Note: the PDK is modified. The flow below ran on IHP SG13G2 with a modified .lib file, in which the cells' delays, pin capacitances and power were randomly rescaled. The results are therefore not those of the original IHP SG13G2. The other PDK files (.lef, .gds, wire RC) are unchanged.

--- src/rtl/apb_sched_pkg.sv ---
// apb_sched_pkg: shared state type, bus widths and counter sizing for the APB request scheduler
package apb_sched_pkg;
    typedef enum logic [1:0] {IDLE, SETUP, ACCESS, CAPTURE} state_e;
    localparam int APB_AW = 8;
    localparam int APB_DW = 8;
    // wait counter only has to reach TIMEOUT-1
    function automatic int tmo_cw(input int timeout);
        return (timeout < 2) ? 1 : $clog2(timeout);
    endfunction
endpackage

--- src/rtl/apb_req_scheduler_rr_pick.sv ---
// rr_pick: combinational round-robin selector, first set request at or above ptr_i wrapping modulo N
// ports: req_i request vector, ptr_i search start, any_o some request set, idx_o winner index, onehot_o winner one-hot
module rr_pick #(
    parameter int N  = 4,
    parameter int IW = $clog2(N)
) (
    input  logic [N-1:0]  req_i,
    input  logic [IW-1:0] ptr_i,
    output logic          any_o,
    output logic [IW-1:0] idx_o,
    output logic [N-1:0]  onehot_o
);
    always_comb begin
        logic [IW-1:0] j;
        idx_o = '0;
        j = '0;
        // walk from the farthest candidate back so the closest one to ptr wins
        for (int k = N - 1; k >= 0; k--) begin
            j = IW'((int'(ptr_i) + k) % N);
            idx_o = req_i[j] ? j : idx_o;
        end
    end
    assign any_o = |req_i;
    assign onehot_o = any_o ? N'(1) << idx_o : '0;
endmodule

--- src/rtl/apb_req_scheduler.sv ---
// apb_req_scheduler: round-robin arbiter sequencing single-beat requests from N requesters onto one APB bus
// ports: PCLK/PRST clock and sync reset; REQ/REQ_WR/REQ_ADDR/REQ_DATA requester side; GNT/DONE/RDATA/ERR responses;
//        PSEL/PEN/PWR/PADDR/PWDAT APB master outputs; PRDY/PRDAT slave responses
module apb_req_scheduler
    import apb_sched_pkg::*;
#(
    parameter int N         = 4,
    parameter int TIMEOUT   = 16,
    parameter int RDATA_LAT = 1
) (
    input  logic                PCLK,
    input  logic                PRST,
    input  logic [N-1:0]        REQ,
    input  logic [N-1:0]        REQ_WR,
    input  logic [APB_AW*N-1:0] REQ_ADDR,
    input  logic [APB_DW*N-1:0] REQ_DATA,
    output logic [N-1:0]        GNT,
    output logic [N-1:0]        DONE,
    output logic [APB_DW-1:0]   RDATA,
    output logic                ERR,
    output logic                PSEL,
    output logic                PEN,
    output logic                PWR,
    output logic [APB_AW-1:0]   PADDR,
    output logic [APB_DW-1:0]   PWDAT,
    input  logic                PRDY,
    input  logic [APB_DW-1:0]   PRDAT
);
    localparam int IW = $clog2(N);
    localparam int CW = tmo_cw(TIMEOUT);
    state_e state_q, state_d;
    logic [IW-1:0] ptr_q, ptr_d, w_q, w_d, pick_idx;
    logic [CW-1:0] cnt_q, cnt_d;
    logic [N-1:0] gnt_q, gnt_d, done_q, done_d, pick_oh, w_oh;
    logic [APB_DW-1:0] rdata_q, rdata_d, pwdat_q, pwdat_d;
    logic [APB_AW-1:0] paddr_q, paddr_d;
    logic err_q, err_d, pwr_q, pwr_d, pick_any, tmo;

    rr_pick #(.N(N), .IW(IW)) u_pick (
        .req_i   (REQ),
        .ptr_i   (ptr_q),
        .any_o   (pick_any),
        .idx_o   (pick_idx),
        .onehot_o(pick_oh)
    );

    assign w_oh = N'(1) << w_q;
    // last tolerated low-PRDY cycle; a zero TIMEOUT never aborts
    assign tmo = (TIMEOUT != 0) && (cnt_q == CW'(TIMEOUT - 1));

    always_comb begin
        state_d = state_q;
        ptr_d   = ptr_q;
        w_d     = w_q;
        cnt_d   = cnt_q;
        gnt_d   = '0;
        done_d  = '0;
        err_d   = 1'b0;
        rdata_d = rdata_q;
        pwr_d   = pwr_q;
        paddr_d = paddr_q;
        pwdat_d = pwdat_q;
        case (state_q)
            IDLE: if (pick_any) begin
                state_d = SETUP;
                w_d     = pick_idx;
                gnt_d   = pick_oh;
                ptr_d   = (pick_idx == IW'(N - 1)) ? '0 : pick_idx + 1'b1;
                pwr_d   = REQ_WR[pick_idx];
                paddr_d = APB_AW'(REQ_ADDR >> (pick_idx * APB_AW));
                pwdat_d = APB_DW'(REQ_DATA >> (pick_idx * APB_DW));
            end
            SETUP: begin
                state_d = ACCESS;
                cnt_d   = '0;
            end
            ACCESS: if (PRDY) begin
                state_d = (pwr_q || RDATA_LAT == 0) ? IDLE : CAPTURE;
                done_d  = (pwr_q || RDATA_LAT == 0) ? w_oh : '0;
                rdata_d = (!pwr_q && RDATA_LAT == 0) ? PRDAT : rdata_q;
            end else if (tmo) begin
                state_d = IDLE;
                done_d  = w_oh;
                err_d   = 1'b1;
                rdata_d = '0;
            end else begin
                cnt_d = cnt_q + 1'b1;
            end
            CAPTURE: begin
                state_d = IDLE;
                done_d  = w_oh;
                rdata_d = PRDAT;
            end
            default: state_d = IDLE;
        endcase
    end

    always_ff @(posedge PCLK) begin
        if (PRST) begin
            state_q <= IDLE;
            ptr_q   <= '0;
            w_q     <= '0;
            cnt_q   <= '0;
            gnt_q   <= '0;
            done_q  <= '0;
            err_q   <= 1'b0;
            rdata_q <= '0;
            pwr_q   <= 1'b0;
            paddr_q <= '0;
            pwdat_q <= '0;
        end else begin
            state_q <= state_d;
            ptr_q   <= ptr_d;
            w_q     <= w_d;
            cnt_q   <= cnt_d;
            gnt_q   <= gnt_d;
            done_q  <= done_d;
            err_q   <= err_d;
            rdata_q <= rdata_d;
            pwr_q   <= pwr_d;
            paddr_q <= paddr_d;
            pwdat_q <= pwdat_d;
        end
    end

    assign GNT   = gnt_q;
    assign DONE  = done_q;
    assign ERR   = err_q;
    assign RDATA = rdata_q;
    assign PSEL  = (state_q == SETUP) || (state_q == ACCESS);
    assign PEN   = state_q == ACCESS;
    assign PWR   = pwr_q;
    assign PADDR = paddr_q;
    assign PWDAT = pwdat_q;
endmodule

--- config.mk ---
export PLATFORM = ihp-sg13g2
export DESIGN_NAME = apb_req_scheduler
export DESIGN_NICKNAME = d
export VERILOG_FILES = /design/src/rtl/apb_sched_pkg.sv /design/src/rtl/apb_req_scheduler_rr_pick.sv /design/src/rtl/apb_req_scheduler.sv
export SDC_FILE = /design/constraint.sdc
export NUM_CORES = 1
export LEC_CHECK = 0
export BUFFER_PORTS_ARGS = -buffer_cell sg13g2_buf_2
export CAP_MARGIN = 30
export CELL_PAD_IN_SITES_DETAIL_PLACEMENT = 0
export CELL_PAD_IN_SITES_GLOBAL_PLACEMENT = 1
export CORE_ASPECT_RATIO = 1.75
export CORE_MARGIN = 24
export CORE_UTILIZATION = 41
export DETAILED_ROUTE_END_ITERATION = 6
export GPL_ROUTABILITY_DRIVEN = 0
export LIB_FILES = /design/modified/sg13g2_stdcell_typ_1p20V_25C.lib
export PLACE_DENSITY = 0.88
export SYNTH_ARGS = -nofsm -noshare
export SYNTH_HDL_FRONTEND = slang
export SYNTH_SLANG_ARGS = --single-unit
--- constraint.sdc ---
create_clock -name PCLK -period 1.74 [get_ports PCLK]
set_input_delay 0.087 -clock PCLK [delete_from_list [all_inputs] [get_ports PCLK]]
set_output_delay 0.087 -clock PCLK [all_outputs]
set_load 0.02 [all_outputs]
--- ihp-sg13g2_excerpts/config.mk ---
# Excerpt of ihp-sg13g2/config.mk
# A value set with ?= is a default, which the design's own settings replace.
export DONT_USE_CELLS += \
sg13g2_lgcp_1 \
sg13g2_sighold \
sg13g2_slgcp_1 \
sg13g2_dfrbp_2
export MIN_ROUTING_LAYER    ?= Metal2
export MAX_ROUTING_LAYER    ?= Metal5
--- ihp-sg13g2_excerpts/tech.lef ---
# Excerpt of ihp-sg13g2/lef/sg13g2_tech.lef
LAYER Metal1
  TYPE ROUTING ;
  DIRECTION HORIZONTAL ;
  PITCH 0.42 ;
  WIDTH 0.16 ;
END Metal1
LAYER Metal2
  TYPE ROUTING ;
  DIRECTION VERTICAL ;
  PITCH 0.48 ;
  WIDTH 0.20 ;
END Metal2
LAYER Metal3
  TYPE ROUTING ;
  DIRECTION HORIZONTAL ;
  PITCH 0.42 ;
  WIDTH 0.20 ;
END Metal3
LAYER Metal4
  TYPE ROUTING ;
  DIRECTION VERTICAL ;
  PITCH 0.48 ;
  WIDTH 0.20 ;
END Metal4
LAYER Metal5
  TYPE ROUTING ;
  DIRECTION HORIZONTAL ;
  PITCH 0.42 ;
  WIDTH 0.20 ;
END Metal5
# Excerpt of ihp-sg13g2/lef/sg13g2_stdcell.lef
SITE CoreSite
  CLASS CORE ;
  SIZE 0.48 BY 3.78 ;
END CoreSite
--- ihp-sg13g2_excerpts/setRC.tcl ---
# Excerpt of ihp-sg13g2/setRC.tcl
# kohm/um and pF/um, for estimates until the routed wires are extracted.
set_layer_rc -layer Metal2 -resistance 2.53519E-03 -capacitance 1.69121E-04
set_layer_rc -layer Metal3 -resistance 1.54329E-03 -capacitance 1.82832E-04
set_layer_rc -layer Metal4 -resistance 6.31424E-04 -capacitance 1.66454E-04
set_layer_rc -layer Metal5 -resistance 6.84051E-04 -capacitance 8.57431E-05
set_wire_rc -signal -resistance 2.07259E-03 -capacitance 1.73072E-04
set_wire_rc -clock -resistance 2.48603E-03 -capacitance 1.44812E-04
--- ihp-sg13g2_excerpts/modified/cells.lib ---
/* modified .lib: these are not the original PDK's values */
/* Excerpt of the modified library that the flow read. Cells: for some kinds of gate, the type with
   the most instances after synthesis of run 1. Some cells of the worst setup path after layout of
   run 1 are included. Some of that path's arcs have their delay table, with only the index points
   near the path's slews and loads. Where several tables fit an arc's edges, the slowest sets its
   delay; tables that set no delay on this path are left out. The other tables are samples, cut to
   their first index points. Everything else is left out. */
/* /design/modified/sg13g2_stdcell_typ_1p20V_25C.lib (modified) */
library (sg13g2_stdcell_typ_1p20V_25C) {
  delay_model : table_lookup;
  capacitive_load_unit (1,pf);
  leakage_power_unit : "1pW";
  time_unit : "1ns";
  voltage_unit : "1V";
  input_threshold_pct_fall : 50;
  input_threshold_pct_rise : 50;
  nom_voltage : 1.2;
  output_threshold_pct_fall : 50;
  output_threshold_pct_rise : 50;
  slew_lower_threshold_pct_fall : 20;
  slew_lower_threshold_pct_rise : 20;
  slew_upper_threshold_pct_fall : 80;
  slew_upper_threshold_pct_rise : 80;
  power_lut_template (POWER_7x7ds1) {
    variable_1 : input_transition_time;
    variable_2 : total_output_net_capacitance;
  }
  lu_table_template (TIMING_DELAY_7x7ds1) {
    variable_1 : input_net_transition;
    variable_2 : total_output_net_capacitance;
  }
  power_lut_template (passive_POWER_7x1ds1) {
    variable_1 : input_transition_time;
  }
  cell (sg13g2_a221oi_1) {
    area : 14.5152;
    pin (Y) {
      direction : "output";
      function : "!((A1*A2)+(B1*B2)+C1)";
      timing () {
        related_pin : "B1";
        timing_sense : negative_unate;
        timing_type : combinational;
        when : "(A1 * !A2 * B2 * !C1)";
        cell_rise (TIMING_DELAY_7x7ds1) {
          index_1 ("0.0186, 0.0966");
          index_2 ("0.001, 0.0234");
          values ( \
            "0.0543983, 0.168852", \
            "0.0695998, 0.185791" \
          );
        }
      }
    }
    pin (A1) {
      direction : "input";
      capacitance : 0.0024919;
      rise_capacitance : 0.00247065;
      fall_capacitance : 0.00251315;
    }
    pin (A2) {
      direction : "input";
      capacitance : 0.00252207;
      rise_capacitance : 0.00256264;
      fall_capacitance : 0.00248152;
    }
    pin (B1) {
      direction : "input";
      capacitance : 0.00245661;
      rise_capacitance : 0.00244962;
      fall_capacitance : 0.00246359;
    }
    pin (B2) {
      direction : "input";
      capacitance : 0.0025373;
      rise_capacitance : 0.00259161;
      fall_capacitance : 0.00248299;
    }
    pin (C1) {
      direction : "input";
      capacitance : 0.00239896;
      rise_capacitance : 0.00246403;
      fall_capacitance : 0.00233388;
    }
  }
  cell (sg13g2_a22oi_1) {
    area : 10.8486;
    cell_leakage_power : 115.258;
    pin (Y) {
      direction : "output";
      function : "!((A1*A2)+(B1*B2))";
      internal_power () {
        related_pin : "B2";
        rise_power (POWER_7x7ds1) {
          index_1 ("0.0186, 0.0966, 0.174");
          index_2 ("0.001, 0.0234, 0.039");
          values ( \
            "0.00200005, 0.00218891, 0.00217979", \
            "0.00179538, 0.00201414, 0.00206084", \
            "0.00183588, 0.00199914, 0.00199254" \
          );
        }
      }
    }
    pin (A1) {
      direction : "input";
      capacitance : 0.00260703;
      rise_capacitance : 0.00258768;
      fall_capacitance : 0.00262639;
    }
    pin (A2) {
      direction : "input";
      capacitance : 0.00260038;
      rise_capacitance : 0.00264353;
      fall_capacitance : 0.00255724;
    }
    pin (B1) {
      direction : "input";
      capacitance : 0.00255181;
      rise_capacitance : 0.00266704;
      fall_capacitance : 0.00243659;
    }
    pin (B2) {
      direction : "input";
      capacitance : 0.00253293;
      rise_capacitance : 0.00258618;
      fall_capacitance : 0.00247968;
    }
  }
  cell (sg13g2_and2_1) {
    area : 9.072;
    cell_leakage_power : 56.4201;
    pin (X) {
      direction : "output";
      function : "(A*B)";
      timing () {
        related_pin : "A";
        timing_sense : positive_unate;
        timing_type : combinational;
        cell_rise (TIMING_DELAY_7x7ds1) {
          index_1 ("0.0186, 0.0966");
          index_2 ("0.001, 0.0234, 0.039");
          values ( \
            "0.0371266, 0.0756459, 0.10012", \
            "0.0551528, 0.0942172, 0.118648" \
          );
        }
      }
    }
    pin (A) {
      direction : "input";
      capacitance : 0.00241543;
      rise_capacitance : 0.00241715;
      fall_capacitance : 0.0024137;
    }
    pin (B) {
      direction : "input";
      capacitance : 0.00240931;
      rise_capacitance : 0.00246002;
      fall_capacitance : 0.0023586;
    }
  }
  cell (sg13g2_buf_2) {
    area : 9.072;
    cell_leakage_power : 85.3261;
    pin (X) {
      direction : "output";
      function : "A";
      timing () {
        related_pin : "A";
        timing_sense : positive_unate;
        timing_type : combinational;
        cell_rise (TIMING_DELAY_7x7ds1) {
          index_1 ("0.174, 0.3294");
          index_2 ("0.001, 0.0468");
          values ( \
            "0.0988957, 0.15996", \
            "0.128345, 0.192962" \
          );
        }
      }
    }
    pin (A) {
      direction : "input";
      capacitance : 0.00306453;
      rise_capacitance : 0.00311571;
      fall_capacitance : 0.00301336;
    }
  }
  cell (sg13g2_dfrbpq_1) {
    area : 48.9888;
    cell_leakage_power : 260.363;
    pin (Q) {
      direction : "output";
      function : "IQ";
      timing () {
        related_pin : "CLK";
        timing_sense : non_unate;
        timing_type : rising_edge;
        cell_rise (TIMING_DELAY_7x7ds1) {
          index_1 ("0.0186, 0.0966, 0.174");
          index_2 ("0.001, 0.0234, 0.039");
          values ( \
            "0.121923, 0.172814, 0.2066", \
            "0.151229, 0.202568, 0.236445", \
            "0.171251, 0.222495, 0.256363" \
          );
        }
      }
    }
    pin (CLK) {
      direction : "input";
      capacitance : 0.00285277;
      rise_capacitance : 0.00305843;
      fall_capacitance : 0.00261283;
      internal_power () {
        rise_power (passive_POWER_7x1ds1) {
          index_1 ("0.0186, 0.0966");
          values ( \
            "0.00718042, 0.00692933" \
          );
        }
      }
    }
    pin (D) {
      direction : "input";
      capacitance : 0.00146221;
      rise_capacitance : 0.00145182;
      fall_capacitance : 0.00147261;
    }
    pin (RESET_B) {
      direction : "input";
      capacitance : 0.00523926;
      rise_capacitance : 0.00524949;
      fall_capacitance : 0.00523073;
    }
    ff (IQ,IQN) {
      clear : "RESET_B'";
      clocked_on : "CLK";
      next_state : "D";
    }
  }
  cell (sg13g2_inv_1) {
    area : 5.4432;
    cell_leakage_power : 35.2818;
    pin (Y) {
      direction : "output";
      function : "!(A)";
      timing () {
        related_pin : "A";
        timing_sense : negative_unate;
        timing_type : combinational;
        cell_rise (TIMING_DELAY_7x7ds1) {
          index_1 ("0.0186, 0.0966");
          index_2 ("0.001, 0.0234, 0.039");
          values ( \
            "0.0143953, 0.0594278, 0.0896959", \
            "0.0278834, 0.0891653, 0.120639" \
          );
        }
      }
    }
    pin (A) {
      direction : "input";
      capacitance : 0.0030395;
      rise_capacitance : 0.00309435;
      fall_capacitance : 0.00298465;
    }
  }
  cell (sg13g2_mux2_1) {
    area : 18.144;
    cell_leakage_power : 155.194;
    pin (X) {
      direction : "output";
      function : "(!S*A0)+(S*A1)";
      timing () {
        related_pin : "S";
        timing_sense : negative_unate;
        timing_type : combinational;
        when : "(A0 * !A1)";
        cell_fall (TIMING_DELAY_7x7ds1) {
          index_1 ("0.0186, 0.0966, 0.174, 0.3294, 0.6408");
          index_2 ("0.001, 0.0234");
          values ( \
            "0.1095, 0.1617", \
            "0.135874, 0.188018", \
            "0.15268, 0.204731", \
            "0.176788, 0.228913", \
            "0.212049, 0.264193" \
          );
        }
      }
      internal_power () {
        related_pin : "S";
        rise_power (POWER_7x7ds1) {
          index_1 ("0.0186, 0.0966");
          index_2 ("0.001, 0.0234");
          values ( \
            "0.00780602, 0.00813334", \
            "0.00772747, 0.00803819" \
          );
        }
      }
    }
    pin (A0) {
      direction : "input";
      capacitance : 0.00330885;
      rise_capacitance : 0.00335938;
      fall_capacitance : 0.00325832;
    }
    pin (A1) {
      direction : "input";
      capacitance : 0.00343269;
      rise_capacitance : 0.00348301;
      fall_capacitance : 0.00338236;
    }
    pin (S) {
      direction : "input";
      capacitance : 0.00600987;
      rise_capacitance : 0.00606494;
      fall_capacitance : 0.0059548;
    }
  }
  cell (sg13g2_nand2_1) {
    area : 7.2576;
    cell_leakage_power : 37.373;
    pin (Y) {
      direction : "output";
      function : "!(A*B)";
      timing () {
        related_pin : "B";
        timing_sense : negative_unate;
        timing_type : combinational;
        cell_fall (TIMING_DELAY_7x7ds1) {
          index_1 ("0.0186, 0.0966");
          index_2 ("0.001, 0.0234");
          values ( \
            "0.0171798, 0.0628058", \
            "0.0292503, 0.0808794" \
          );
        }
      }
    }
    pin (A) {
      direction : "input";
      capacitance : 0.00251076;
      rise_capacitance : 0.00254705;
      fall_capacitance : 0.00247447;
    }
    pin (B) {
      direction : "input";
      capacitance : 0.00259096;
      rise_capacitance : 0.00269355;
      fall_capacitance : 0.00248837;
    }
  }
  cell (sg13g2_nor2_1) {
    area : 7.2576;
    cell_leakage_power : 51.4126;
    pin (Y) {
      direction : "output";
      function : "!(A+B)";
      timing () {
        related_pin : "A";
        timing_sense : negative_unate;
        timing_type : combinational;
        cell_rise (TIMING_DELAY_7x7ds1) {
          index_1 ("0.0186, 0.0966");
          index_2 ("0.001, 0.0234");
          values ( \
            "0.0310414, 0.127959", \
            "0.0485518, 0.15099" \
          );
        }
      }
    }
    pin (A) {
      direction : "input";
      capacitance : 0.00264539;
      rise_capacitance : 0.0026206;
      fall_capacitance : 0.00267019;
    }
    pin (B) {
      direction : "input";
      capacitance : 0.00253958;
      rise_capacitance : 0.00260371;
      fall_capacitance : 0.00247545;
    }
  }
  cell (sg13g2_o21ai_1) {
    area : 9.072;
    cell_leakage_power : 91.1808;
    pin (Y) {
      direction : "output";
      function : "!((A1+A2)*B1)";
      timing () {
        related_pin : "A1";
        timing_sense : negative_unate;
        timing_type : combinational;
        cell_rise (TIMING_DELAY_7x7ds1) {
          index_1 ("0.0186, 0.0966, 0.174");
          index_2 ("0.001, 0.0234, 0.039");
          values ( \
            "0.046789, 0.156539, 0.231689", \
            "0.0667438, 0.179222, 0.25457", \
            "0.0797188, 0.198635, 0.274259" \
          );
        }
      }
    }
    pin (A1) {
      direction : "input";
      capacitance : 0.00397843;
      rise_capacitance : 0.00408773;
      fall_capacitance : 0.00386913;
    }
    pin (A2) {
      direction : "input";
      capacitance : 0.00394191;
      rise_capacitance : 0.0041625;
      fall_capacitance : 0.00372132;
    }
    pin (B1) {
      direction : "input";
      capacitance : 0.00378736;
      rise_capacitance : 0.00389355;
      fall_capacitance : 0.00368118;
    }
  }
  cell (sg13g2_or2_1) {
    area : 9.072;
    cell_leakage_power : 68.937;
    pin (X) {
      direction : "output";
      function : "(A+B)";
      timing () {
        related_pin : "A";
        timing_sense : positive_unate;
        timing_type : combinational;
        cell_rise (TIMING_DELAY_7x7ds1) {
          index_1 ("0.0186, 0.0966, 0.174");
          index_2 ("0.001, 0.0234");
          values ( \
            "0.0326927, 0.0709578", \
            "0.0542476, 0.0928162", \
            "0.0681483, 0.107221" \
          );
        }
      }
    }
    pin (A) {
      direction : "input";
      capacitance : 0.00212313;
      rise_capacitance : 0.002115;
      fall_capacitance : 0.00213124;
    }
    pin (B) {
      direction : "input";
      capacitance : 0.00197552;
      rise_capacitance : 0.00202011;
      fall_capacitance : 0.00193093;
    }
  }
  cell (sg13g2_tiehi) {
    area : 7.2576;
    cell_leakage_power : 42.3883;
    pin (L_HI) {
      direction : "output";
      function : "1";
    }
  }
  cell (sg13g2_xnor2_1) {
    area : 14.5152;
    cell_leakage_power : 167.5;
    pin (Y) {
      direction : "output";
      function : "!(A^B)";
      timing () {
        related_pin : "A";
        timing_sense : non_unate;
        timing_type : combinational;
        cell_rise (TIMING_DELAY_7x7ds1) {
          index_1 ("0.0186, 0.0966, 0.174");
          index_2 ("0.001, 0.0234");
          values ( \
            "0.0359014, 0.123034", \
            "0.0540789, 0.144265", \
            "0.0653712, 0.162602" \
          );
        }
      }
    }
    pin (A) {
      direction : "input";
      capacitance : 0.0047223;
      rise_capacitance : 0.00475018;
      fall_capacitance : 0.00469442;
    }
    pin (B) {
      direction : "input";
      capacitance : 0.00427418;
      rise_capacitance : 0.00429207;
      fall_capacitance : 0.00425629;
    }
  }
}
(results with the modified .lib)
== Word-level counts from Yosys, hierarchy flattened ==
Index checks and enable logic that the tools add are counted.
Storage, ports and cells
  flip-flop bits (word level): 44
  latch bits: 0
  RAM bits: 0
  memory bits (read-only): 0
  input bits: 83
  output and inout bits: 36
  word-level logic and storage cells: 80
  memories kept: 0
Operators by class
  add/sub/neg operators: 5
  multiply operators: 0
  divide/modulo/power cells: 0
  order comparisons: 5
  eq/ne operators: 10
  shift-type cells: 4
  mux-type cells: 31
  bitwise logic cells: 3
  reductions and logical operators: 11
Operators by type and width (count)
  $shr A32 B5 Y8: 2
  $mux W4: 5
  $mux W2: 9
  $mux W8: 2
  $pmux W4 S2: 2
  $pmux W8 S2: 1
  $lt A2 B3 Y1 const B: 5
  $bmux W1 S2: 5
  $pmux W2 S4: 1
  $shl A1 B2 Y4 const A: 2
  $eq A2 B2 Y1 const B: 3
  $mux W1: 6
  $reduce_and A3 Y1: 2
  $reduce_or A3 Y1: 2
  $add A2 B1 Y2 const B: 2
  $add A2 B2 Y2 const B: 2
  $add A4 B1 Y4 const B: 1
  $eq A4 B4 Y1 const B: 1
  $ne A2 B1 Y1 const B: 2
  $ne A2 B2 Y1 const B: 2
  $reduce_and A2 Y1: 2
  $reduce_bool A2 Y1: 2
  $reduce_or A4 Y1: 1
  $ne A3 B1 Y1 const B: 1
  4 further kinds: 6

== Depth between registers and ports, before layout ==
Gate-level depths: netlist of run 1.
  depth in word-level cells: 9
  depth in mapped cells: 8
  depth with buffers taken out: 6

== Hierarchy ==
From an unflattened synthesis of run 1, not the netlist that was laid out.
Unflattened totals
  cell total of the unflattened synthesis: 235
  area, all modules: 4505.2 um^2
Modules (own cells, without submodules)
  apb_req_scheduler: instances 1, cells each 204, area an instance 4209.4 um^2, sequential area each 2155.5 um^2
  rr_pick: instances 1, cells each 31, area an instance 295.7 um^2, sequential area each 0.0 um^2

== Least setup slack after synthesis of run 1 ==
No wires, ideal clock.
  path type: register to register
  start: register ptr_q[1]
  end: register pwdat_q[5] (netlist: PWDAT[5])
  library setup time: 89 ps
  data arrival time: 760 ps
  required time: 1651 ps
  path slack: 891 ps
  stages on the path, launching flop included: 8
  buffers on the path: 2
  period minus slack after synthesis: 849 ps
  cells stage by stage: dfrbpq_1 > mux2_1 > a221oi_1 > buf_8 > buf_16 > mux2_2 > a22oi_1 > nand2_1
On the way
  word-level cells in the longest chain between the ends: 8
  elaborated cells on any way between the ends: 16
  those cells by class: add/sub: 3; shift: 1; mux: 12
RTL lines
  from (decl): line apb_req_scheduler.sv:32  | logic [IW-1:0] ptr_q, ptr_d, w_q, w_d, pick_idx;
  from (signal assigned): line apb_req_scheduler.sv:113  | ptr_q <= ptr_d;
  $add A2 B2 Y2: line apb_req_scheduler_rr_pick.sv:19  | j = IW'((int'(ptr_i) + k) % N);
  $bmux W1 S2: line apb_req_scheduler_rr_pick.sv:20  | idx_o = req_i[j] ? j : idx_o;
  $mux W1 (not written as such): line apb_req_scheduler_rr_pick.sv:20
  $mux W2 (3 in series): line apb_req_scheduler_rr_pick.sv:20
  $mux W2 (*): line apb_req_scheduler_rr_pick.sv:20
  $shr A32 B5 Y8 (*): line apb_req_scheduler.sv:71  | pwdat_d = APB_DW'(REQ_DATA >> (pick_idx * APB_DW));
  to (signal assigned): line apb_req_scheduler.sv:122  | pwdat_q <= pwdat_d;
  to (decl): line apb_req_scheduler.sv:35  | logic [APB_DW-1:0] rdata_q, rdata_d, pwdat_q, pwdat_d;
Mark *: on every way between the ends. The rest lies on a longest branch, timed or not. The select of a mux whose other input is x is not followed.
A chain may end at the register's enable or synchronous reset.

== Worst setup path after layout of run 1 ==
  start: register ptr_q[1]
  end: register paddr_q[2] (netlist: PADDR[2])
On the way
  word-level cells in the longest chain between the ends: 8
  elaborated cells on any way between the ends: 16
  those cells by class: add/sub: 3; shift: 1; mux: 12
RTL lines
  $add A2 B2 Y2: line apb_req_scheduler_rr_pick.sv:19
  $bmux W1 S2: line apb_req_scheduler_rr_pick.sv:20
  $mux W1 (not written as such): line apb_req_scheduler_rr_pick.sv:20
  $mux W2 (3 in series): line apb_req_scheduler_rr_pick.sv:20
  $mux W2 (*): line apb_req_scheduler_rr_pick.sv:20
  $shr A32 B5 Y8 (*): line apb_req_scheduler.sv:70  | paddr_d = APB_AW'(REQ_ADDR >> (pick_idx * APB_AW));
  to (signal assigned): line apb_req_scheduler.sv:121  | paddr_q <= paddr_d;
  to (decl): line apb_req_scheduler.sv:36  | logic [APB_AW-1:0] paddr_q, paddr_d;
Marked as above.

== The excerpt's cells in the synthesized netlist of run 1 ==
Instances and area
  dfrbpq_1: count 44, area of all instances 2155.5 um^2
  nand2_1: count 36, area of all instances 261.3 um^2
  mux2_1: count 29, area of all instances 526.2 um^2
  a22oi_1: count 28, area of all instances 303.8 um^2
  nor2_1: count 23, area of all instances 166.9 um^2
  inv_1: count 8, area of all instances 43.5 um^2
  and2_1: count 5, area of all instances 45.4 um^2
  buf_2: count 4, area of all instances 36.3 um^2
  o21ai_1: count 4, area of all instances 36.3 um^2
  a221oi_1: count 2, area of all instances 29.0 um^2
  xnor2_1: count 1, area of all instances 14.5 um^2
  or2_1: count 1, area of all instances 9.1 um^2
  tiehi: count 1, area of all instances 7.3 um^2
  types not in the excerpt (17): count 55, area of all instances 760.2 um^2
  total: count 241, area of all instances 4395.2 um^2

== Worst setup path after layout of run 1, arc by arc ==
Extracted parasitics: loads include the wires, and delays are computed at the effective capacitance, not at the whole load.
Start of the path
  path type: register to register
  launch clock arrival: 0.1890 ns
Arcs
  dfrbpq_1: arc CLK to Q, transitions rise to rise, wire delay to the input 0.0000 ns, input transition 0.0340 ns, fanout 6, load capacitance 0.0246 pF, cell delay 0.1812 ns
  mux2_1: arc S to X, transitions rise to fall, wire delay to the input 0.0001 ns, input transition 0.0826 ns, fanout 1, load capacitance 0.0040 pF, cell delay 0.1381 ns
  a221oi_1: arc B1 to Y, transitions fall to rise, wire delay to the input 0.0000 ns, input transition 0.0297 ns, fanout 5, load capacitance 0.0222 pF, cell delay 0.1652 ns
  buf_2: arc A to X, transitions rise to rise, wire delay to the input 0.0003 ns, input transition 0.1891 ns, fanout 7, load capacitance 0.0360 pF, cell delay 0.1481 ns
  buf_1: arc A to X, transitions rise to rise, wire delay to the input 0.0012 ns, input transition 0.0720 ns, fanout 8, load capacitance 0.0591 pF, cell delay 0.1992 ns
  mux2_1: arc S to X, transitions rise to fall, wire delay to the input 0.0012 ns, input transition 0.2056 ns, fanout 1, load capacitance 0.0030 pF, cell delay 0.1622 ns
  a22oi_1: arc B1 to Y, transitions fall to rise, wire delay to the input 0.0000 ns, input transition 0.0274 ns, fanout 1, load capacitance 0.0047 pF, cell delay 0.0470 ns
  nand2_1: arc B to Y, transitions rise to fall, wire delay to the input 0.0000 ns, input transition 0.0466 ns, fanout 1, load capacitance 0.0023 pF, cell delay 0.0243 ns
At the end point
  data arrival time: 1.2574 ns
  required time: 1.8489 ns
  path slack: 0.5916 ns

(results with the modified .lib)
==> insert_results.sql, run 1 <==
INSERT INTO impl_metrics (metric_group, metric, value, unit) VALUES
('hold_path', 'hold_path.startpoint', 'PRDAT[6]', ''),
('timing', 'slew_violations', '0', ''),
('synthesis', 'yosysWarnings', '1', ''),
('hold_path', 'worstHoldPathCells', '3', ''),
('final_layout', 'area.growth.synth_to_final', '34.4', '%'),
('clocking', 'post_cts.repair.setup_buffers', '0', ''),
('synthesis', 'mappedNetlistArea', '4400', 'sq um'),
('timing', 'fin_crit_sh', '66.0', '%'),
('floorplan', 'die_y', '185', 'microns'),
('run', 'cap_violations', '0', ''),
('critical_path', 'startpoint_type', 'flip-flop', ''),
('clocking', 'clock_sink_count', '44', ''),
('critical_path', 'cp_data_required_time', '1850', 'ps'),
('timing', 'final_layout_setup_total_negative_slack', '0', 'ps'),
('critical_path', 'arrival', '1260', 'ps'),
('critical_path', 'crit_chain', 'mux2_1 -> a221oi_1 -> buf_2 -> buf_1 -> mux2_1 -> a22oi_1 -> nand2_1', ''),
('synthesis', 'synth.distinct_cells', '30', ''),
('route', 'post_drt_via_cell_ratio', '4.98', ''),
('run_status', 'run_status', 'complete, no violations', ''),
('critical_path', 'critical_path.slowest_cell', 'sg13g2_buf_1', ''),
('final_layout', 'n_antenna_cell', '0', ''),
('pwr', 'ir_worst_vdd', '3.06', 'mV'),
('timing', 'fmax', '0.871', 'GHz'),
('synthesis', 'synth_cells', '241', ''),
('clocking', 'ctsResizeCount', '0', ''),
('route', 'detail-route-antenna-nets', '0', ''),
('clocking', 'cts_root_buf', 'sg13g2_buf_4', ''),
('grt', 'grt_pass1_vias', '2244', ''),
('timing', 'final_hold_viol_count', '0', ''),
('route', 'drtIter0Drc', '72', ''),
('place', 'port_buffers', '118', ''),
('critical_path', 'cpPeakStageDelay', '200', 'ps'),
('timing', 'period_needed', '1150', 'ps'),
('route', 'via_count', '2122', ''),
('floorplan', 'die-width', '126', 'microns'),
('clocking', 'tritoncts', 'built', ''),
('grt', 'grt_antenna_before_repair', '0', ''),
('final_layout', 'layout.cells.most_common', 'sg13g2_buf_2', ''),
('critical_path', 'crit_path_end_kind', 'flip-flop', ''),
('place', 'place_area', '5640', 'sq um'),
('floorplan', 'tapcell.inserted', '0', ''),
('floorplan', 'core_area', '10400', 'sq um'),
('pwr', 'cellPowerDensity', '345', 'nW/um^2'),
('final_layout', 'finish.instance_area', '5910', 'sq um'),
('final_layout', 'post_route_cells_drive_above_1_share', '32.2', '%'),
('critical_path', 'setup.worst_path.class', 'flip-flop to flip-flop', ''),
('route', 'avgRoutedWirePerCell', '24.2', 'microns'),
('critical_path', 'timing.critical_path.buf_inv', '2', ''),
('hold_path', 'holdCritPathClass', 'input port to flip-flop', ''),
('floorplan', 'floorplan.initialDensity', '42.5', '%'),
('critical_path', 'critical-path-top-cell-by-count', 'sg13g2_mux2_1', ''),
('pwr', 'p_leak', '209', 'nW'),
('floorplan', 'floorplan.die_area', '23400', 'sq um'),
('route', 'detail_route.drc_violations', '0', ''),
('final_layout', 'final_net_count', '507', ''),
('critical_path', 'setup.reg_to_reg.worst_slack', '590', 'ps'),
('grt', 'first_pass_grt_wire_length', '15.0', 'mm'),
('clocking', 'cts.reportedPaths.clkPinSlew', '40', 'ps'),
('route', 'first_pass_iters', '4', ''),
('synthesis', 'avgSynthCellArea', '18.2', 'sq um'),
('route', 'routed_wirelength', '10.3', 'mm'),
('synthesis', 'synthFlopType', 'sg13g2_dfrbpq_1', ''),
('timing', 'final.setup.worst_slack', '592', 'ps'),
('floorplan', 'floorplan.io_pins', '119', ''),
('clocking', 'numCtsBuffers', '9', ''),
('clocking', 'cts_max_level', '3', ''),
('timing', 'max_slew.worst_pin.slew', '237', 'ps'),
('timing', 'skew', '4.85', 'ps'),
('clocking', 'clockBufferDepth', '2', ''),
('timing', 'holdWs', '14.7', 'ps'),
('place', 'post-dp-hpwl', '8.60', 'mm');
[synthesized netlist by cell type, types with 3 or more instances]
master	number	area (sq um)
sg13g2_and2_1	5	45.4
sg13g2_inv_1	8	43.5
sg13g2_buf_1	3	21.8
sg13g2_dfrbpq_1	44	2160
sg13g2_a21o_1	4	50.8
sg13g2_a21oi_1	8	72.6
sg13g2_mux2_2	6	120
sg13g2_mux2_1	29	526
sg13g2_a22oi_1	28	304
sg13g2_and3_1	4	50.8
sg13g2_nor2b_1	6	54.4
sg13g2_buf_16	3	136
sg13g2_nor3_1	5	45.4
sg13g2_nand2_1	36	261
sg13g2_nor2_1	23	167
sg13g2_buf_2	4	36.3
sg13g2_o21ai_1	4	36.3
[worst max path at each step]
| stage | end | from |
|---|---|---|
| after floorplan | PWDAT[5] | ptr_q[1] |
| after global routing | PWDAT[7] | ptr_q[1] |
| after CTS | PADDR[2] | ptr_q[1] |
| after detailed placement | PADDR[2] | ptr_q[1] |
| after global placement | PADDR[7] | ptr_q[1] |
| final | PADDR[2] | ptr_q[1] |
[sequential cells by signal, indices dropped and copies added (netlist names)]
| signal | flops |
|---|---|
| ptr_q | 2 |
| state_q | 2 |
| ERR | 1 |
| RDATA | 8 |
| GNT | 4 |
| w_q | 2 |
| PADDR | 8 |
| DONE | 4 |
| cnt_q | 4 |
| PWR | 1 |
| PWDAT | 8 |
[report_power, final]
| part | total [mW] | switching, mW | internal [mW] |
|---|---|---|---|
| Clock | 0.442 | 0.232 | 0.210 |
| Combinational | 0.561 | 0.289 | 0.272 |
| Sequential | 1.03 | 0.0453 | 0.989 |
| Total | 2.04 | 0.566 | 1.47 |
[metal layers]
metal	wire length, microns	GRT usage (%)
Metal5	0	0
Metal4	34	0
Metal3	4480	9.21
Metal2	5810	15.7
[timing repair]
item                       in CTS  in global routing
hold buffers                    0                  7
setup endpoints to repair       0                  0
hold endpoints to repair        0                  8
[worst min-delay path, cell delays in order]
cell and delay (ps):
sg13g2_buf_2 50, sg13g2_a22oi_1 30, sg13g2_nor2_1 20
[stage by stage]
step                total power [mW]  instances  utilization (%)
global route                    2.16        426             57.1
floorplan                       1.45        284                -
detailed placement              1.60        406             54.5
CTS                             2.05        419             56.0
finish                          2.04        426             57.1
global placement                1.59        406             54.5
[area by class of cell]
type / instances / area (sq um) / area share, %
Multi-Input combinational cell: 174 / 1920 / 32.5
Tie cell: 44 / 319 / 5.41
Sequential cell: 44 / 2160 / 36.5
Clock inverter: 4 / 21.8 / 0.369
Inverter: 8 / 43.5 / 0.737
Timing Repair Buffer: 143 / 1320 / 22.3
Clock buffer: 9 / 131 / 2.21
[cell families (layout without fill, tap and decap cells)]
group                     count (synthesis)  after routing  share of synthesized area (%)
and+or+nand+nor                          91             91                           17.1
AOI/OAI and AO/OA                        46             46                           11.2
DFF                                      44             44                           49.0
muxes                                    35             35                           14.7
buffers and inverters                    22            164                           7.14
xor gates and xnor gates                  2              2                          0.660
other                                     1             44                          0.165
Note: power is estimated with default switching activity, not from simulation.
==> run 2: changes to the inputs <==
--- a/config.mk
+++ b/config.mk
@@ -5,17 +5,18 @@
 export SDC_FILE = /design/constraint.sdc
 export NUM_CORES = 1
 export LEC_CHECK = 0
+export ABC_AREA = 1
 export BUFFER_PORTS_ARGS = -buffer_cell sg13g2_buf_2
 export CAP_MARGIN = 30
 export CELL_PAD_IN_SITES_DETAIL_PLACEMENT = 0
 export CELL_PAD_IN_SITES_GLOBAL_PLACEMENT = 1
 export CORE_ASPECT_RATIO = 1.75
 export CORE_MARGIN = 24
-export CORE_UTILIZATION = 41
+export CORE_UTILIZATION = 34
 export DETAILED_ROUTE_END_ITERATION = 6
 export GPL_ROUTABILITY_DRIVEN = 0
 export LIB_FILES = /design/modified/sg13g2_stdcell_typ_1p20V_25C.lib
-export PLACE_DENSITY = 0.88
+export PLACE_DENSITY = 0.79
 export SYNTH_ARGS = -nofsm -noshare
 export SYNTH_HDL_FRONTEND = slang
 export SYNTH_SLANG_ARGS = --single-unit
==> constraint.sdc (replaced) <==
create_clock -name PCLK -period 1 [get_ports PCLK]
set_input_delay 0.05 -clock PCLK [delete_from_list [all_inputs] [get_ports PCLK]]
set_output_delay 0.05 -clock PCLK [all_outputs]
set_load 0.02 [all_outputs]
(results with the modified .lib)
==> run 2 against run 1 <==
  * Critical path depth rose by 7
  * Cell count rose by 30%
  * Power rose to 3.2 times the previous value
  * Clock skew fell by 1.3 ps
  * Non-clock buffer count rose by 5
  * Sequential cell count did not move
  * Utilization fell by 10 points
  * Die area rose by 24%
  * Sequential power rose by 110%
  * Critical path type unchanged
  * Critical endpoint is now PWDAT[3]
  * Largest cell class is now multi-input gates
  * Highest routed layer unchanged
==> insert_results.sql, run 2 <==
INSERT INTO impl_metrics (metric_group, metric, value, unit) VALUES
('route', 'route.metal4.wl', '284', 'microns'),
('floorplan', 'floorplan.io_pins', '119', ''),
('clocking', 'post_cts.repair.setup_buffers', '0', ''),
('pwr', 'comb_power_share', '48.7', '%'),
('timing', 'fmax', '1.07', 'GHz'),
('floorplan', 'placementRows', '41', ''),
('synthesis', 'synthTopCellsByCount', 'sg13g2_nand2_1 (94), sg13g2_nand3_1 (94), sg13g2_dfrbpq_1 (44)', ''),
('synthesis', 'mappedNetlistArea', '4940', 'sq um'),
('place', 'dp_cells', '540', ''),
('grt', 'first_pass_grt_wire_length', '20.0', 'mm'),
('hold_path', 'holdCritPathClass', 'input port to flip-flop', ''),
('pwr', 'seq_power_share', '33.1', '%'),
('clocking', 'numCtsBuffers', '9', ''),
('place', 'place_area', '6360', 'sq um'),
('pwr', 'cellPowerDensity', '1000', 'nW/um^2'),
('final_layout', 'layout.cells.most_common', 'sg13g2_buf_2', ''),
('pwr', 'internal_power', '3.93', 'mW'),
('synthesis', 'avgSynthCellArea', '13.4', 'sq um'),
('clocking', 'ctsResizeCount', '0', ''),
('route', 'routed_wirelength', '13.3', 'mm'),
('floorplan', 'die_y', '207', 'microns'),
('grt', 'grt_max_degree', '9', ''),
('final_layout', 'post_layout_nonfiller_instances', '553', ''),
('timing', 'fanout_violations', '0', ''),
('timing', 'relSlewSlack', '93.2', '%'),
('synthesis', 'sequential_area_share_after_synthesis', '43.6', '%'),
('critical_path', 'setup.worst_path.start', 'ptr_q[0]', ''),
('critical_path', 'crit_path_end_kind', 'flip-flop', ''),
('route', 'via_count', '2854', ''),
('clocking', 'clock_sink_count', '44', ''),
('pwr', 'power.share.clock', '18.2', '%'),
('run', 'cap_violations', '0', ''),
('grt', 'globalRoute.totalOverflow', '0', ''),
('synthesis', 'yosys_top_cell_area_share', '43.6', '%'),
('hold_path', 'worstHoldPathCells', '3', ''),
('grt', 'grt_pass1_vias', '2984', ''),
('final_layout', 'post_route_cells_drive_above_1_share', '32.5', '%'),
('timing', 'fin_crit_sh', '93.2', '%'),
('final_layout', 'final_net_count', '634', ''),
('critical_path', 'startpoint_type', 'flip-flop', ''),
('route', 'post_drt_via_cell_ratio', '5.16', ''),
('synthesis', 'synth_top_cells_by_area', 'sg13g2_dfrbpq_1 (44%), sg13g2_nand3_1 (17%), sg13g2_nand2_1 (14%), sg13g2_nand2_2 (9.5%), sg13g2_inv_1 (3.1%)', ''),
('final_layout', 'finish.instance_area', '6600', 'sq um'),
('synthesis', 'synthFlopType', 'sg13g2_dfrbpq_1', ''),
('timing', 'setup_viol', '0', ''),
('route', 'detail-route-antenna-nets', '0', ''),
('synthesis', 'synth.distinct_cells', '21', ''),
('floorplan', 'floorplan.die_area', '28900', 'sq um'),
('place', 'port_buffers', '118', ''),
('critical_path', 'setup.worst_path.class', 'flip-flop to flip-flop', ''),
('place', 'post_place_worst_slack', '90.4', 'ps'),
('run_status', 'run_status', 'complete, no violations', ''),
('clocking', 'tritoncts', 'built', ''),
('pwr', 'switching_share', '40.5', '%'),
('pwr', 'power.net_switching', '2.67', 'mW'),
('floorplan', 'die-width', '139', 'microns'),
('floorplan', 'core_area', '14100', 'sq um'),
('pwr', 'totalPowerFinal', '6.60', 'mW'),
('critical_path', 'arrival', '1000', 'ps'),
('clocking', 'cts_hold_buffers', '0', ''),
('timing', 'final_layout_setup_total_negative_slack', '0', 'ps'),
('floorplan', 'tapcell.inserted', '0', ''),
('grt', 'grt_antenna_before_repair', '0', ''),
('timing', 'max_slew.worst_pin.slew', '170', 'ps'),
('pwr', 'ir_worst_vdd', '18.0', 'mV'),
('timing', 'holdWs', '16.3', 'ps'),
('clocking', 'cts_root_buf', 'sg13g2_buf_8', ''),
('pwr', 'p_leak', '338', 'nW'),
('synthesis', 'postSynthRegisterBits', '44', ''),
('final_layout', 'fin_util', '46.9', '%'),
('grt', 'globalRouteTotalUtil', '6.44', '%'),
('clocking', 'cts_max_level', '3', ''),
('place', 'post-dp-hpwl', '11.3', 'mm'),
('timing', 'period_needed', '932', 'ps'),
('route', 'detail_route.drc_violations', '0', ''),
('route', 'drtIter0Drc', '136', ''),
('timing', 'setup_repair_after_global_routing_missed_its_margin', 'false', ''),
('route', 'metal2Wirelength', '7.14', 'mm'),
('timing', 'final_hold_viol_count', '0', ''),
('synthesis', 'synth_cells', '368', ''),
('final_layout', 'area.growth.synth_to_final', '33.4', '%'),
('critical_path', 'r2r-start', 'ptr_q[0]', ''),
('route', 'avgRoutedWirePerCell', '24.0', 'microns'),
('hold_path', 'hold_path.startpoint', 'PRDAT[5]', ''),
('critical_path', 'worst_r2r_path_depth', '14', ''),
('critical_path', 'cp_max_fo', '8', ''),
('floorplan', 'floorplan.initialDensity', '35.2', '%'),
('synthesis', 'synthDominantAreaCellType', 'sg13g2_dfrbpq_1', ''),
('timing', 'skew', '3.52', 'ps'),
('route', 'metal3_wirelength', '5.86', 'mm'),
('critical_path', 'cp_data_required_time', '1070', 'ps'),
('timing', 'final.setup.worst_slack', '68.0', 'ps'),
('final_layout', 'final_cell_mix', 'sg13g2_buf_2 (122), sg13g2_nand2_1 (94), sg13g2_nand3_1 (94)', ''),
('clocking', 'worst_skew_pair.late_latency', '150', 'ps'),
('timing', 'slew_violations', '0', ''),
('route', 'first_pass_iters', '4', ''),
('clocking', 'clockBufferDepth', '2', ''),
('final_layout', 'n_antenna_cell', '0', ''),
('clocking', 'cts.reportedPaths.clkPinSlew', '20', 'ps'),
('synthesis', 'yosysWarnings', '1', '');
## run 2: cell types whose count changed in the layout (fill, tap and decap cells not counted), moves of 7 or more
cell / delta
sg13g2_mux2_1: -29
sg13g2_buf_1: +7
sg13g2_nand2_1: +58
sg13g2_buf_4: -8
sg13g2_dlygate4sd3_1: -7
sg13g2_inv_1: +20
sg13g2_a21oi_1: +7
sg13g2_nor2_1: -12
sg13g2_a22oi_1: -27
sg13g2_nand3_1: +92
sg13g2_nand2_2: +43
sg13g2_buf_8: +10
## run 2: metal layers
metal | GRT usage (%) | up-vias | part of all wire (%)
Metal1 | - | 1557 | -
Metal2 | 16.5 | 1251 | 54
Metal3 | 10.1 | 46 | 44
Metal4 | 0.0487 | 0 | 2.1
Metal5 | 0 | - | 0
## run 2: power by group through the flow
stage               registers [mW]  clock network, mW  logic (mW)
floorplan                     2.36                  0        2.05
global placement              2.19                  0        3.20
detailed placement            2.20                  0        3.22
CTS                           2.19               1.24        3.23
global route                  2.23               1.30        3.59
finish                        2.18               1.20        3.21
## run 2: worst paths after layout
check                  end  slack [ps]
hold / removal    RDATA[5]          20
setup / recovery  PWDAT[3]          70
hold reg to reg   PWDAT[4]         200
setup reg to reg  PWDAT[3]          70
## run 2: critical path, stage by stage (launching register included)
cell and delay (ps):
sg13g2_dfrbpq_1 240, sg13g2_inv_8 40, sg13g2_nand2_2 20, sg13g2_nand2_2 20, sg13g2_nand2_2 20, sg13g2_nand2_2 20
sg13g2_inv_2 20, sg13g2_nand2_2 20, sg13g2_nand3_1 30, sg13g2_buf_1 140, sg13g2_buf_1 150, sg13g2_nand3_1 50
sg13g2_nand3_1 20, sg13g2_nand3_1 40, sg13g2_nand2_2 10
## run 2: cells by family after synthesis
logic type      after synthesis  synth area share (%)
other cells                   1                 0.147
flops                        44                  43.6
buf+inv                      51                  8.19
simple gates                251                  44.2
compound gates               21                  3.89
## run 2: cell type report
class | count | area (sq um)
clock inverters | 4 | 21.8
fillers | 910 | 7460
flip-flops and latches | 44 | 2160
clock buffers | 9 | 212
tie cells | 44 | 319
repair buffers | 148 | 1320
multi-input cells | 272 | 2380
inverters | 32 | 192
==> run 3: changes to the inputs <==
--- a/config.mk
+++ b/config.mk
@@ -16,7 +16,8 @@
 export DETAILED_ROUTE_END_ITERATION = 6
 export GPL_ROUTABILITY_DRIVEN = 0
 export LIB_FILES = /design/modified/sg13g2_stdcell_typ_1p20V_25C.lib
-export PLACE_DENSITY = 0.79
+export PLACE_DENSITY_LB_ADDON = 0.1
+export RECOVER_POWER = 100
 export SYNTH_ARGS = -nofsm -noshare
 export SYNTH_HDL_FRONTEND = slang
 export SYNTH_SLANG_ARGS = --single-unit
(results with the modified .lib)
==> run 3 against run 2 <==
  * Worst hold slack lost 2.5 ps
  * Global-route usage is essentially flat
  * Critical path type unchanged
  * Count of clock-buffer cells in the layout is the same
==> insert_results.sql, run 3 (synthesized netlist as in run 2, its figures left out) <==
INSERT INTO impl_metrics (metric_group, metric, value, unit) VALUES
('clocking', 'clock_sink_count', '44', ''),
('critical_path', 'critical_path.slowest_cell', 'sg13g2_dfrbpq_1', ''),
('floorplan', 'floorplan.io_pins', '119', ''),
('timing', 'final_hold_viol_count', '0', ''),
('critical_path', 'cp_max_fo', '8', ''),
('pwr', 'totalPowerFinal', '6.50', 'mW'),
('final_layout', 'n_antenna_cell', '0', ''),
('pwr', 'power.share.clock', '18.7', '%'),
('final_layout', 'finish.instance_area', '6520', 'sq um'),
('run_status', 'run_status', 'complete, no violations', ''),
('clocking', 'cts_root_buf', 'sg13g2_buf_8', ''),
('grt', 'grt_antenna_before_repair', '0', ''),
('clocking', 'cts_max_level', '3', ''),
('final_layout', 'n_fill_cell', '952', ''),
('floorplan', 'core_area', '14100', 'sq um'),
('critical_path', 'timing.rr.end', 'PWDAT[0]', ''),
('clocking', 'cts_hold_buffers', '0', ''),
('grt', 'grt_max_degree', '9', ''),
('floorplan', 'die-width', '139', 'microns'),
('critical_path', 'setup.worst_path.class', 'flip-flop to flip-flop', ''),
('run', 'cap_violations', '0', ''),
('grt', 'grt_pass1_vias', '2975', ''),
('route', 'detail_route.drc_violations', '0', ''),
('critical_path', 'crit_path_end_kind', 'flip-flop', ''),
('final_layout', 'layout.cells.most_common', 'sg13g2_nand2_1', ''),
('timing', 'relSlewSlack', '93.5', '%'),
('pwr', 'internal_power', '3.84', 'mW'),
('clocking', 'clockBufferDepth', '2', ''),
('route', 'avgRoutedWirePerCell', '24.1', 'microns'),
('pwr', 'power.net_switching', '2.66', 'mW'),
('critical_path', 'crit_family', 'buffers and inverters', ''),
('route', 'detail-route-antenna-nets', '0', ''),
('timing', 'max_slew.worst_pin.slew', '163', 'ps'),
('hold_path', 'hold_end', 'state_q[1]', ''),
('route', 'via_count', '2803', ''),
('critical_path', 'r2r-start', 'ptr_q[0]', ''),
('timing', 'setup_viol', '0', ''),
('floorplan', 'die_y', '207', 'microns'),
('timing', 'skew', '3.14', 'ps'),
('clocking', 'post_cts.repair.setup_buffers', '0', ''),
('route', 'routed_wirelength', '13.3', 'mm'),
('critical_path', 'arrival', '970', 'ps'),
('hold_path', 'holdCritPathClass', 'input port to flip-flop', ''),
('critical_path', 'cp_data_required_time', '1060', 'ps'),
('floorplan', 'placementRows', '41', ''),
('final_layout', 'fin_util', '46.4', '%'),
('final_layout', 'final_net_count', '634', ''),
('route', 'post_drt_via_cell_ratio', '5.07', ''),
('pwr', 'p_leak', '336', 'nW'),
('grt', 'first_pass_grt_wire_length', '20.1', 'mm'),
('final_layout', 'final_cell_mix', 'sg13g2_nand2_1 (96), sg13g2_nand3_1 (94), sg13g2_buf_2 (83)', ''),
('timing', 'fin_crit_sh', '90.6', '%'),
('route', 'first_pass_iters', '4', ''),
('clocking', 'tritoncts', 'built', ''),
('pwr', 'seq_power_share', '33.3', '%'),
('clocking', 'ctsResizeCount', '0', ''),
('clocking', 'cts.reportedPaths.clkPinSlew', '30', 'ps'),
('floorplan', 'floorplan.die_area', '28900', 'sq um'),
('critical_path', 'cpPeakStageDelay', '230', 'ps'),
('floorplan', 'floorplan.initialDensity', '35.2', '%'),
('hold_path', 'worstHoldPathCells', '2', ''),
('timing', 'slew_violations', '0', ''),
('critical_path', 'setup.reg_to_reg.worst_slack', '90', 'ps'),
('grt', 'globalRouteTotalUtil', '6.48', '%'),
('route', 'drtIter0Drc', '136', ''),
('place', 'post-dp-hpwl', '11.3', 'mm'),
('critical_path', 'crit_chain', 'inv_8 -> nand2_1 -> nand2_1 -> nand2_2 -> nand2_2 -> inv_2 -> nand2_2 -> nand3_1 -> buf_2 -> buf_1 -> nand3_1 -> nand3_1 -> nand3_1 -> nand2_2', ''),
('place', 'place_area', '6360', 'sq um'),
('timing', 'period_needed', '906', 'ps'),
('critical_path', 'worst_r2r_path_depth', '14', ''),
('floorplan', 'tapcell.inserted', '0', ''),
('place', 'port_buffers', '118', ''),
('pwr', 'switching_share', '40.9', '%'),
('timing', 'fanout_violations', '0', ''),
('grt', 'globalRoute.totalOverflow', '0', ''),
('final_layout', 'post_layout_nonfiller_instances', '553', ''),
('timing', 'fmax', '1.10', 'GHz'),
('final_layout', 'area.growth.synth_to_final', '31.9', '%'),
('final_layout', 'post_route_cells_drive_above_1_share', '25.1', '%'),
('hold_path', 'hold_path.startpoint', 'PRST', ''),
('timing', 'final_layout_setup_total_negative_slack', '0', 'ps'),
('critical_path', 'timing.critical_path.buf_inv', '4', ''),
('place', 'dp_cells', '540', ''),
('critical_path', 'startpoint_type', 'flip-flop', ''),
('pwr', 'comb_power_share', '48.0', '%'),
('clocking', 'numCtsBuffers', '9', ''),
('timing', 'setup_repair_after_global_routing_missed_its_margin', 'false', ''),
('pwr', 'cellPowerDensity', '997', 'nW/um^2'),
('pwr', 'ir_worst_vdd', '39.0', 'mV'),
('clocking', 'worst_skew_pair.late_latency', '150', 'ps');
==> run 3: cell count changes in the layout (fill, tap and decap cells not counted) <==
cell | previous run | this run
sg13g2_nand2_2 | 43 | 41
sg13g2_buf_1 | 24 | 63
sg13g2_buf_2 | 122 | 83
sg13g2_nand2_1 | 94 | 96
==> run 3: how the worst max path moves through the flow <==
stage	slack [ps]	end	from	depth (start not counted)
after global routing	8	PWDAT[4]	ptr_q[0]	14
after detailed placement	100	PWDAT[0]	ptr_q[0]	13
after global placement	130	ptr_q[0]	ptr_q[0]	10
after CTS	90	PWDAT[0]	ptr_q[0]	13
final	90	PWDAT[0]	ptr_q[0]	14
after floorplan	240	PADDR[4]	ptr_q[0]	14
==> run 3: per-layer routing <==
layer	routed length [microns]	vias to the layer above	track usage (%)
Metal4	114	0	0
Metal2	7180	1225	16.8
Metal5	0	-	0
Metal3	6030	25	9.96
Metal1	-	1553	-
==> run 3: worst register-to-register path, stage by stage, from the launching register on <==
cell and delay (ps):
sg13g2_dfrbpq_1 230, sg13g2_inv_8 40, sg13g2_nand2_1 20, sg13g2_nand2_1 30, sg13g2_nand2_2 20, sg13g2_nand2_2 20
sg13g2_inv_2 20, sg13g2_nand2_2 20, sg13g2_nand3_1 40, sg13g2_buf_2 110, sg13g2_buf_1 140, sg13g2_nand3_1 50
sg13g2_nand3_1 20, sg13g2_nand3_1 40, sg13g2_nand2_2 10
==> run 3: cell type report <==
| cell class | count | area (sq um) | area share [%] |
|---|---|---|---|
| flip-flops and latches | 44 | 2160 | 33.1 |
| clock inverters | 4 | 21.8 | 0.334 |
| repair buffers | 148 | 1250 | 19.2 |
| inverters | 32 | 192 | 2.95 |
| tie cells | 44 | 319 | 4.90 |
| multi-input cells | 272 | 2370 | 36.3 |
| clock buffers | 9 | 212 | 3.26 |
==> run 3: stage by stage <==
step / hold WS (ps) / setup slack, ps
6_report: 13.7 / 93.7
5_1_grt: 3.10 / 7.89
4_1_cts: 3.03 / 87.7
3_5_place_dp: 171 / 97.7
3_3_place_gp: 170 / 126
2_1_floorplan: 115 / 241
==> run 3: power by group through the flow <==
stage	logic [mW]	clock network [mW]	registers [mW]
global placement	3.22	0	2.19
finish	3.12	1.21	2.17
floorplan	2.05	0	2.36
detailed placement	3.24	0	2.19
CTS	3.26	1.25	2.18
global route	3.53	1.32	2.21
